[config.mk]
export PLATFORM = ihp-sg13g2
export DESIGN_NAME = fifo_byte_packer
export DESIGN_NICKNAME = d
export VERILOG_FILES = /design/src/rtl/fifo_byte_packer_pkg.sv /design/src/rtl/fifo_byte_packer.sv
export SDC_FILE = /design/constraint.sdc
export NUM_CORES = 1
export LEC_CHECK = 0
export BUFFER_PORTS_ARGS = -buffer_cell sg13g2_buf_2
export CORE_ASPECT_RATIO = 0.6
export CORE_MARGIN = 20
export CORE_UTILIZATION = 58
export CTS_CLUSTER_SIZE = 7
export DETAILED_ROUTE_END_ITERATION = 16
export GPL_ROUTABILITY_DRIVEN = 0
export HOLD_SLACK_MARGIN = 0.1
export PLACE_DENSITY = 0.87
export SETUP_SLACK_MARGIN = 0.5
export SYNTH_ARGS = -nofsm -noshare
export SYNTH_HDL_FRONTEND = slang
export SYNTH_SLANG_ARGS = --single-unit
[constraint.sdc]
create_clock -name CLK -period 2.6 [get_ports CLK]
set_clock_uncertainty 0.15 [all_clocks]
set_input_delay 0.52 -clock CLK [delete_from_list [all_inputs] [get_ports CLK]]
set_output_delay 0.52 -clock CLK [all_outputs]
set_load 0.02 [all_outputs]
[src/rtl/fifo_byte_packer_pkg.sv]
// Shared FIFO helper definitions: word geometry, writer FSM states and the
// byte-lane insert used by the byte packer.
package fifo_byte_packer_pkg;

    localparam int FIFO_WORD_W         = 32;
    localparam int FIFO_BYTES_PER_WORD = 4;
    localparam int FIFO_LANE_W         = 2;

    typedef enum logic [1:0] {
        Writer_IDLE  = 2'd0,
        Writer_PACK  = 2'd1,
        Writer_WRITE = 2'd2
    } FIFO_Writer_Help_state;

    // Drop one byte into its lane; on the word-closing byte, every lane above
    // it is overwritten with the pad value so a short final word is defined.
    function automatic logic [FIFO_WORD_W-1:0] pack_lane(
        input logic [FIFO_WORD_W-1:0] word,
        input logic [FIFO_LANE_W-1:0] lane,
        input logic [7:0]             data,
        input logic                   last,
        input logic [7:0]             pad
    );
        logic [FIFO_WORD_W-1:0] res;
        res = word;
        res[lane*8 +: 8] = data;
        if (last) begin
            for (int k = 0; k < FIFO_BYTES_PER_WORD; k++) begin
                if (k > int'(lane)) begin
                    res[k*8 +: 8] = pad;
                end
            end
        end
        return res;
    endfunction

endpackage

[src/rtl/fifo_byte_packer.sv]
// Packs a byte stream of programmed length little-endian into 32-bit words
// and pushes each word into the shared FIFO; the final word is padded.
module fifo_byte_packer
    import fifo_byte_packer_pkg::*;
#(
    parameter int         LEN_W    = 6,
    parameter logic [7:0] PAD_BYTE = 8'h00
) (
    input  logic                   CLK,
    input  logic                   RESETn,
    input  logic                   i_start,
    input  logic [LEN_W-1:0]       i_length,
    input  logic [7:0]             i_byte,
    input  logic                   i_byte_valid,
    output logic                   o_byte_ready,
    input  logic                   i_FIFO_full,
    output logic [FIFO_WORD_W-1:0] o_FIFO_din,
    output logic                   o_FIFO_wr_en,
    output logic                   o_busy,
    output logic                   o_done,
    output logic [LEN_W-1:0]       o_Bytes_Counter,
    output logic [LEN_W-2:0]       o_Words_Counter
);

    localparam logic [LEN_W-1:0] BYTES_ONE = 1;
    localparam logic [LEN_W-2:0] WORDS_ONE = 1;
    localparam logic [FIFO_LANE_W-1:0] LANE_LAST = FIFO_LANE_W'(FIFO_BYTES_PER_WORD - 1);

    FIFO_Writer_Help_state   state;
    logic [FIFO_WORD_W-1:0]  word_q;
    logic [FIFO_LANE_W-1:0]  lane_q;
    logic [LEN_W-1:0]        len_q;
    logic [LEN_W-1:0]        bytes_q;
    logic [LEN_W-2:0]        words_q;
    logic                    done_q;

    logic [LEN_W-1:0]        bytes_inc;
    logic                    last_byte;
    logic                    wr_fire;
    logic                    msg_end;

    assign bytes_inc = bytes_q + BYTES_ONE;
    // A word closes on its fourth lane or on the message's final byte.
    assign last_byte = (lane_q == LANE_LAST) || (bytes_inc == len_q);
    assign wr_fire   = (state == Writer_WRITE) && !i_FIFO_full;
    assign msg_end   = (bytes_q == len_q);

    assign o_byte_ready    = (state == Writer_PACK);
    assign o_FIFO_wr_en    = wr_fire;
    assign o_FIFO_din      = word_q;
    assign o_busy          = (state != Writer_IDLE);
    assign o_done          = done_q;
    assign o_Bytes_Counter = bytes_q;
    assign o_Words_Counter = words_q;

    // Writer FSM: accept a start, pack bytes into lanes, hand each word to the FIFO.
    always_ff @(posedge CLK) begin
        if (!RESETn) begin
            state   <= Writer_IDLE;
            word_q  <= '0;
            lane_q  <= '0;
            len_q   <= '0;
            bytes_q <= '0;
            words_q <= '0;
            done_q  <= 1'b0;
        end else begin
            done_q <= 1'b0;
            case (state)
                Writer_IDLE: begin
                    if (i_start && (i_length != '0)) begin
                        len_q   <= i_length;
                        word_q  <= '0;
                        lane_q  <= '0;
                        bytes_q <= '0;
                        words_q <= '0;
                        state   <= Writer_PACK;
                    end
                end
                Writer_PACK: begin
                    if (i_byte_valid) begin
                        word_q  <= pack_lane(word_q, lane_q, i_byte, last_byte, PAD_BYTE);
                        lane_q  <= lane_q + 1'b1;
                        bytes_q <= bytes_inc;
                        if (last_byte) begin
                            state <= Writer_WRITE;
                        end
                    end
                end
                Writer_WRITE: begin
                    if (wr_fire) begin
                        words_q <= words_q + WORDS_ONE;
                        if (msg_end) begin
                            state  <= Writer_IDLE;
                            done_q <= 1'b1;
                        end else begin
                            word_q <= '0;
                            lane_q <= '0;
                            state  <= Writer_PACK;
                        end
                    end
                end
                default: begin
                    state <= Writer_IDLE;
                end
            endcase
        end
    end

endmodule

==> results of run 1 <==
-- worst max-delay path, stage by stage, from the launching register on --
cell and delay, ns:
dfrbpq_1 0.26, nand4_1 0.30, xor2_1 0.18, a221oi_1 0.22, nor2_1 0.08, o21ai_1 0.33, a21o_1 0.19
-- cell families (layout without fill, tap and decap cells) --
family                 Yosys count  count (layout)  share of synthesized area, %
multiplexers                     3               3                          1.18
other                            1              54                         0.153
AO/OA/AOI/OAI                   59              59                          12.9
buffers and inverters           19              94                          3.01
flip-flops                      54              54                          55.6
XOR/XNOR                        16              16                          4.88
AND/OR/NAND/NOR                130             130                          22.3
-- cell type report --
class,instances,area (µm²),share of cell area (%)
repair buffers,76,684,11.7
clock inverters,2,10.9,0.186
tie cells,54,392,6.69
inverters,7,38.1,0.650
multi-input cells,208,1960,33.4
clock buffers,9,131,2.23
flip-flops and latches,54,2650,45.1
-- state kept, by name, indices dropped and copies added, names as in the netlist --
name	flops
lane_q	2
o_done	1
len_q	6
state	2
o_Words_Counter	5
o_Bytes_Counter	6
o_FIFO_din	32
-- routing by layer --
metal | wire (µm) | vias to the layer above
Metal3 | 4510 | 69
Metal1 | - | 1198
Metal5 | 71 | -
Metal2 | 5060 | 1012
Metal4 | 352 | 4
-- worst max path at each step --
stage	slack (ns)	end
2_1_floorplan	1.0	o_FIFO_din[10]
3_3_place_gp	0.71	o_FIFO_din[31]
3_5_place_dp	0.68	o_FIFO_din[1]
4_1_cts	0.62	o_FIFO_din[16]
5_1_grt	0.60	o_FIFO_din[26]
6_report	0.77	o_FIFO_din[30]
-- cell usage in the layout, fill, tap and decap left out --
cell type,n
nand2_1,54
buf_2,65
and4_2,1
mux2_2,1
tiehi,54
xnor2_1,5
a22oi_1,9
nor2_1,29
inv_1,9
nor2b_1,10
nand4_1,3
o21ai_1,24
nor3_1,4
nor4_1,4
nand2b_1,3
xor2_1,11
a21oi_1,12
buf_1,9
dfrbpq_1,54
a21o_1,9
mux2_1,2
or4_1,1
and2_1,14
a221oi_1,5
or2_2,1
buf_4,11
and3_1,1
nand3_1,5
-- power by group --
group / switching [µW] / total [µW] / internal (µW)
sequential: 7.55 / 1140 / 1140
combinational: 77.2 / 116 / 38.7
clock: 168 / 298 / 130
-- through the flow --
stage               setup WS (ns)  hold WS [ns]  power [µW]
floorplan                   0.995         0.135        1230
global placement            0.713         0.131        1270
CTS                         0.620         0.152        1560
global route                0.597         0.166        1610
detailed placement          0.676         0.138        1270
finish                      0.770         0.149        1560
==> impl_metrics.csv, run 1 <==
group,metric,value,unit
timing,fin_crit_sh,70.4,%
finish,fin_nets,429,
yosys,syn_avg_cell_area,16.9,µm²
timing,tns,0,ns
cts,clockBufferDepth,2,
cts,cts_root_buffer,"buf_4",
setup_path,startpoint_type,"flop",
global_route,grt_util_metal2,19.2,%
cts,htreeDepth,3,
cts,postCtsSetupBuffers,0,
finish,drive_gt1_share,19.3,%
drt,drt-initial-drc-count,105,
yosys,ys_seq_elements,54,
cts,cts-hold-fix-buffers,0,
cts,clk_latency,0.23,ns
finish,fin_util,78.2,%
floorplanning,dieArea,17300,µm²
floorplanning,die_x,157,µm
yosys,ys_types,28,
global_route,grt_pass1_vias,2400,
timing,clock.fmax,0.546,GHz
global_route,grt_pass1_wl,15.4,mm
hold_path,whs_path_depth,2,
setup_path,ff2ff_setup_slack,0.77,ns
setup_path,reg2reg_depth,6,
status,outcome,"completed",
setup_path,rr_startpoint,"o_Bytes_Counter[2]",
global_route,grtUsagemetal4,0.158,%
yosys,yosysSeqAreaShare,55.6,%
hold_path,hold_class,"reg2reg",
timing,drv_fanout,0,
yosys,yosysTopAreaCellShare,55.6,%
yosys,synth_ff_type,"dfrbpq_1",
cts,numClockSinks,54,
yosys,syn_inst,282,
global_route,antenna_found_initial,0,
drt,ant_nets,0,
finish,stdcell_area,5860,µm²
floorplanning,taps,0,
timing,hold_viol,0,
placement,dp.cells,397,
yosys,syn-cell-area,4760,µm²
global_route,grt_max_degree,9,
finish,n_antenna_cell,0,
timing,slew_headroom,78.5,%
setup_path,crit_type,"reg2reg",
placement,dpl.hpwl,8.03,mm
floorplanning,die_h,110,µm
cts,cts_buffers,9,
floorplanning,fp.coreArea,7500,µm²
drt,drt-pass1-iter-count,4,
timing,drv_slew,0,
setup_path,reg2reg_to,"o_FIFO_din[30]",
finish,stdcell_count,410,
setup_path,cp_data_required_time,2.57,ns
drt,post-route-drc-count,0,
yosys,yosys_warnings,1,
cts,cts_tree,"done",
yosys,yosysTopAreaCell,"dfrbpq_1",
drt,via_per_inst,5.57,
placement,io_buffer_count,65,
setup_path,crit_arrival,1.80,ns
floorplanning,initial_core_util,63.4,%
finish,fill_cells,344,
setup_path,crit_path_start,"o_Bytes_Counter[2]",
hold_path,min_to,"o_FIFO_din[18]",
pwr,vdd_drop_max,3.94,mV
timing,rsz0062_at_grt,"false",
pwr,power_density,266,nW/µm²
timing,max_slew.worst_pin.slew,0.540,ns
global_route,grt_overflow,0,
finish,syn2layout_area_growth,23.2,%
placement,dpl-instance-area,5690,µm²
drt,vias,2283,
timing,min_period,1.83,ns
yosys,netlist_top_cells_count,"dfrbpq_1, nand2_1, nor2_1",
setup_path,critPathCaptureType,"flop",
yosys,synth.top_cells.by_area,"dfrbpq_1, nand2_1, o21ai_1",
job,max-cap-violations,0,
hold_path,min-delay-start,"o_FIFO_din[18]",
timing,setup_violations,0,
global_route,grt_use_total,8.04,%
setup_path,worstPathMaxFanout,8,
global_route,metal3_usage,13.4,%
floorplanning,ios,66,
floorplanning,rows,17,
pwr,p_leak,0.129,µW
global_route,grt-busiest-layer,"Metal2",
drt,wl_per_cell,24.4,µm
cts,ctsResizeCount,0,
drt,drt_wl_total,9.99,mm
cts,cts.clk_slew.worst_paths,0.05,ns
Power figures use the tool's default switching activity.
==> run 2: changes to the inputs <==
ABC_AREA = 1   (was unset)
CORE_UTILIZATION = 55   (was 58)
PLACE_DENSITY = 0.81   (was 0.87)
clock period = 1.8 ns   (was 2.6 ns; I/O delays follow)
==> run 2 against run 1 <==
- worst hold slack better by 0.0044 ns
- critical endpoint is now o_FIFO_din[31]
- sequential power is 69% higher
- critical path depth is 5 higher
- synthesized cell count is 33% higher
- critical path type unchanged
- via count is 52% higher
- first-iteration DRC count grew to 2.6 times the previous value
==> impl_metrics.csv, run 2 <==
group,metric,value,unit
status,outcome,"completed",
drt,ant_nets,0,
setup_path,startpoint_type,"flop",
drt,drt-initial-drc-count,275,
floorplanning,initial_core_util,58.4,%
placement,io_buffer_count,65,
finish,fin_nets,606,
yosys,ys_seq_elements,54,
floorplanning,fp.coreArea,9100,µm²
timing,rsz0062_at_grt,"true",
global_route,grt_pass1_vias,3118,
global_route,grt_pass1_wl,20.1,mm
cts,cts_buffers,9,
cts,htreeDepth,3,
timing,setup_violations,0,
drt,post-route-drc-count,0,
cts,clk_latency,0.25,ns
setup_path,critPathCaptureType,"flop",
yosys,synth_ff_type,"dfrbpq_1",
pwr,vdd_drop_max,20.5,mV
global_route,grt_overflow,0,
floorplanning,die_h,116,µm
cts,cts_root_buffer,"buf_4",
timing,setup_slack,0.147,ns
yosys,yosysTopAreaCellShare,49.8,%
cts,cts_tree,"done",
finish,layout_common_cells,"buf_2, buf_1, nand2_1",
floorplanning,taps,0,
global_route,grt_max_degree,9,
pwr,power_density,511,nW/µm²
hold_path,min_to,"o_FIFO_din[6]",
finish,largest_reg_flops,32,
floorplanning,rows,19,
hold_path,whs_path_depth,2,
timing,drv_slew,0,
floorplanning,dieArea,19400,µm²
placement,dpl.hpwl,8.84,mm
global_route,antenna_found_initial,0,
yosys,yosysSeqAreaShare,49.8,%
yosys,yosysTopAreaCell,"dfrbpq_1",
yosys,syn_inst,375,
cts,cts-hold-fix-buffers,0,
placement,dpl_worst_slack,0.164,ns
timing,max_slew.worst_pin.slew,0.240,ns
drt,vias,3472,
global_route,grt_use_total,8.98,%
finish,n_antenna_cell,0,
drt,via_per_inst,5.86,
drt,drt_wl_total,15.5,mm
setup_path,cp_data_required_time,1.76,ns
timing,tns,0,ns
cts,numClockSinks,54,
timing,slew_headroom,90.4,%
hold_path,hold_class,"reg2reg",
floorplanning,ios,66,
yosys,yosysMostFrequentCell,"nand2_1",
timing,drv_fanout,0,
hold_path,min-delay-start,"o_FIFO_din[6]",
pwr,p_leak,0.154,µW
timing,clock.fmax,0.605,GHz
cts,clockBufferDepth,2,
drt,drt-pass1-iter-count,5,
setup_path,reg2reg_to,"o_FIFO_din[31]",
setup_path,worstPathMaxFanout,8,
timing,fin_crit_sh,91.8,%
setup_path,crit_arrival,1.61,ns
yosys,netlist_top_cells_count,"nand2_1, dfrbpq_1, nor2_1",
setup_path,crit_type,"reg2reg",
drt,wl_per_cell,26.2,µm
finish,syn2layout_area_growth,46.4,%
job,max-cap-violations,0,
yosys,ys_types,22,
timing,hold_viol,0,
setup_path,ff2ff_setup_slack,0.15,ns
yosys,synth.top_cells.by_area,"dfrbpq_1, nand2_1, a21oi_1",
yosys,syn-cell-area,5310,µm²
yosys,yosys_warnings,1,
finish,drive_gt1_share,35.3,%
finish,layout_commonest_cell,"buf_2",
cts,cts.clk_slew.worst_paths,0.06,ns
setup_path,reg2reg_depth,11,
floorplanning,die_x,167,µm
setup_path,rr_startpoint,"len_q[5]",
timing,min_period,1.65,ns
yosys,syn_avg_cell_area,14.2,µm²
-- run 2: changes by cell type after synthesis, sizes merged, moves of 5 or more --
cell / before / now
nor3: 4 / 10
nand2: 54 / 90
a21o: 9 / 0
a221oi: 5 / 0
o21ai: 24 / 38
and2: 14 / 0
inv: 7 / 32
nor2b: 10 / 15
a22oi: 9 / 0
xor2: 11 / 6
nor2: 29 / 55
a21oi: 12 / 46
-- run 2: cells by family (layout without fill, tap and decap cells) --
| logic type | after synthesis | in the layout | share of synthesized area, % |
|---|---|---|---|
| AO/OA/AOI/OAI | 84 | 84 | 14.4 |
| XOR/XNOR | 10 | 10 | 2.73 |
| buffers and inverters | 45 | 209 | 5.74 |
| flip-flops | 54 | 54 | 49.8 |
| other | 1 | 54 | 0.137 |
| AND/OR/NAND/NOR | 181 | 181 | 27.2 |
-- run 2: through the flow --
stage	area [µm²]	hold WS, ns	utilization, %	cells	total power, µW
global placement	6320	0.139	69.4	498	2760
CTS	7260	0.157	79.8	571	3640
detailed placement	6320	0.144	69.4	498	2790
floorplan	5730	0.124	-	428	2540
finish	7780	0.154	85.5	592	3980
global route	7780	0.167	85.5	592	4110
-- run 2: repair_timing --
| item | CTS | global route |
|---|---|---|
| gates resized for setup | 59 | 62 |
| setup buffers | 57 | 21 |
| pin swaps | 31 | 33 |
| cloned | 0 | 0 |
| endpoints found under the setup margin | 48 | 57 |
-- run 2: metal layers --
metal   vias up  global-route usage (%)  wire length (µm)
Metal1     1624                       -                 -
Metal2     1568                    21.5              7050
Metal3      276                    15.2              6740
Metal4        4                       0              1670
Metal5        -                       0                20
-- run 2: cell type report --
type / count / area (µm²)
Sequential cell: 54 / 2660
Inverter: 32 / 214
Fill cell: 283 / 1320
Timing Repair Buffer: 161 / 1670
Multi-Input combinational cell: 275 / 2660
Tie cell: 54 / 392
Clock buffer: 14 / 167
Clock inverter: 2 / 10.9
-- run 2: worst max-delay path, stage by stage (launching register included) --
cell and delay, ns:
dfrbpq_1 0.22, xnor2_1 0.13, inv_1 0.09, nor2_2 0.06, nand3_1 0.16, nand2_2 0.11, a21oi_2 0.15, buf_8 0.12
nand2_2 0.05, buf_8 0.09, nand2_1 0.08, a21oi_1 0.10
-- run 2: where the power goes --
| part | internal, µW | switching, µW |
|---|---|---|
| clock | 219 | 285 |
| combinational | 680 | 863 |
| sequential | 1820 | 106 |
-- run 2: worst max-delay path by stage --
stage	from	to	depth (start not counted)
floorplan	i_length[0]	o_FIFO_din[7]	11
global placement	i_length[0]	o_FIFO_din[11]	11
detailed placement	i_length[4]	o_FIFO_din[11]	11
CTS	o_Bytes_Counter[0]	o_FIFO_din[29]	12
global route	len_q[5]	o_FIFO_din[31]	11
finish	len_q[5]	o_FIFO_din[31]	11
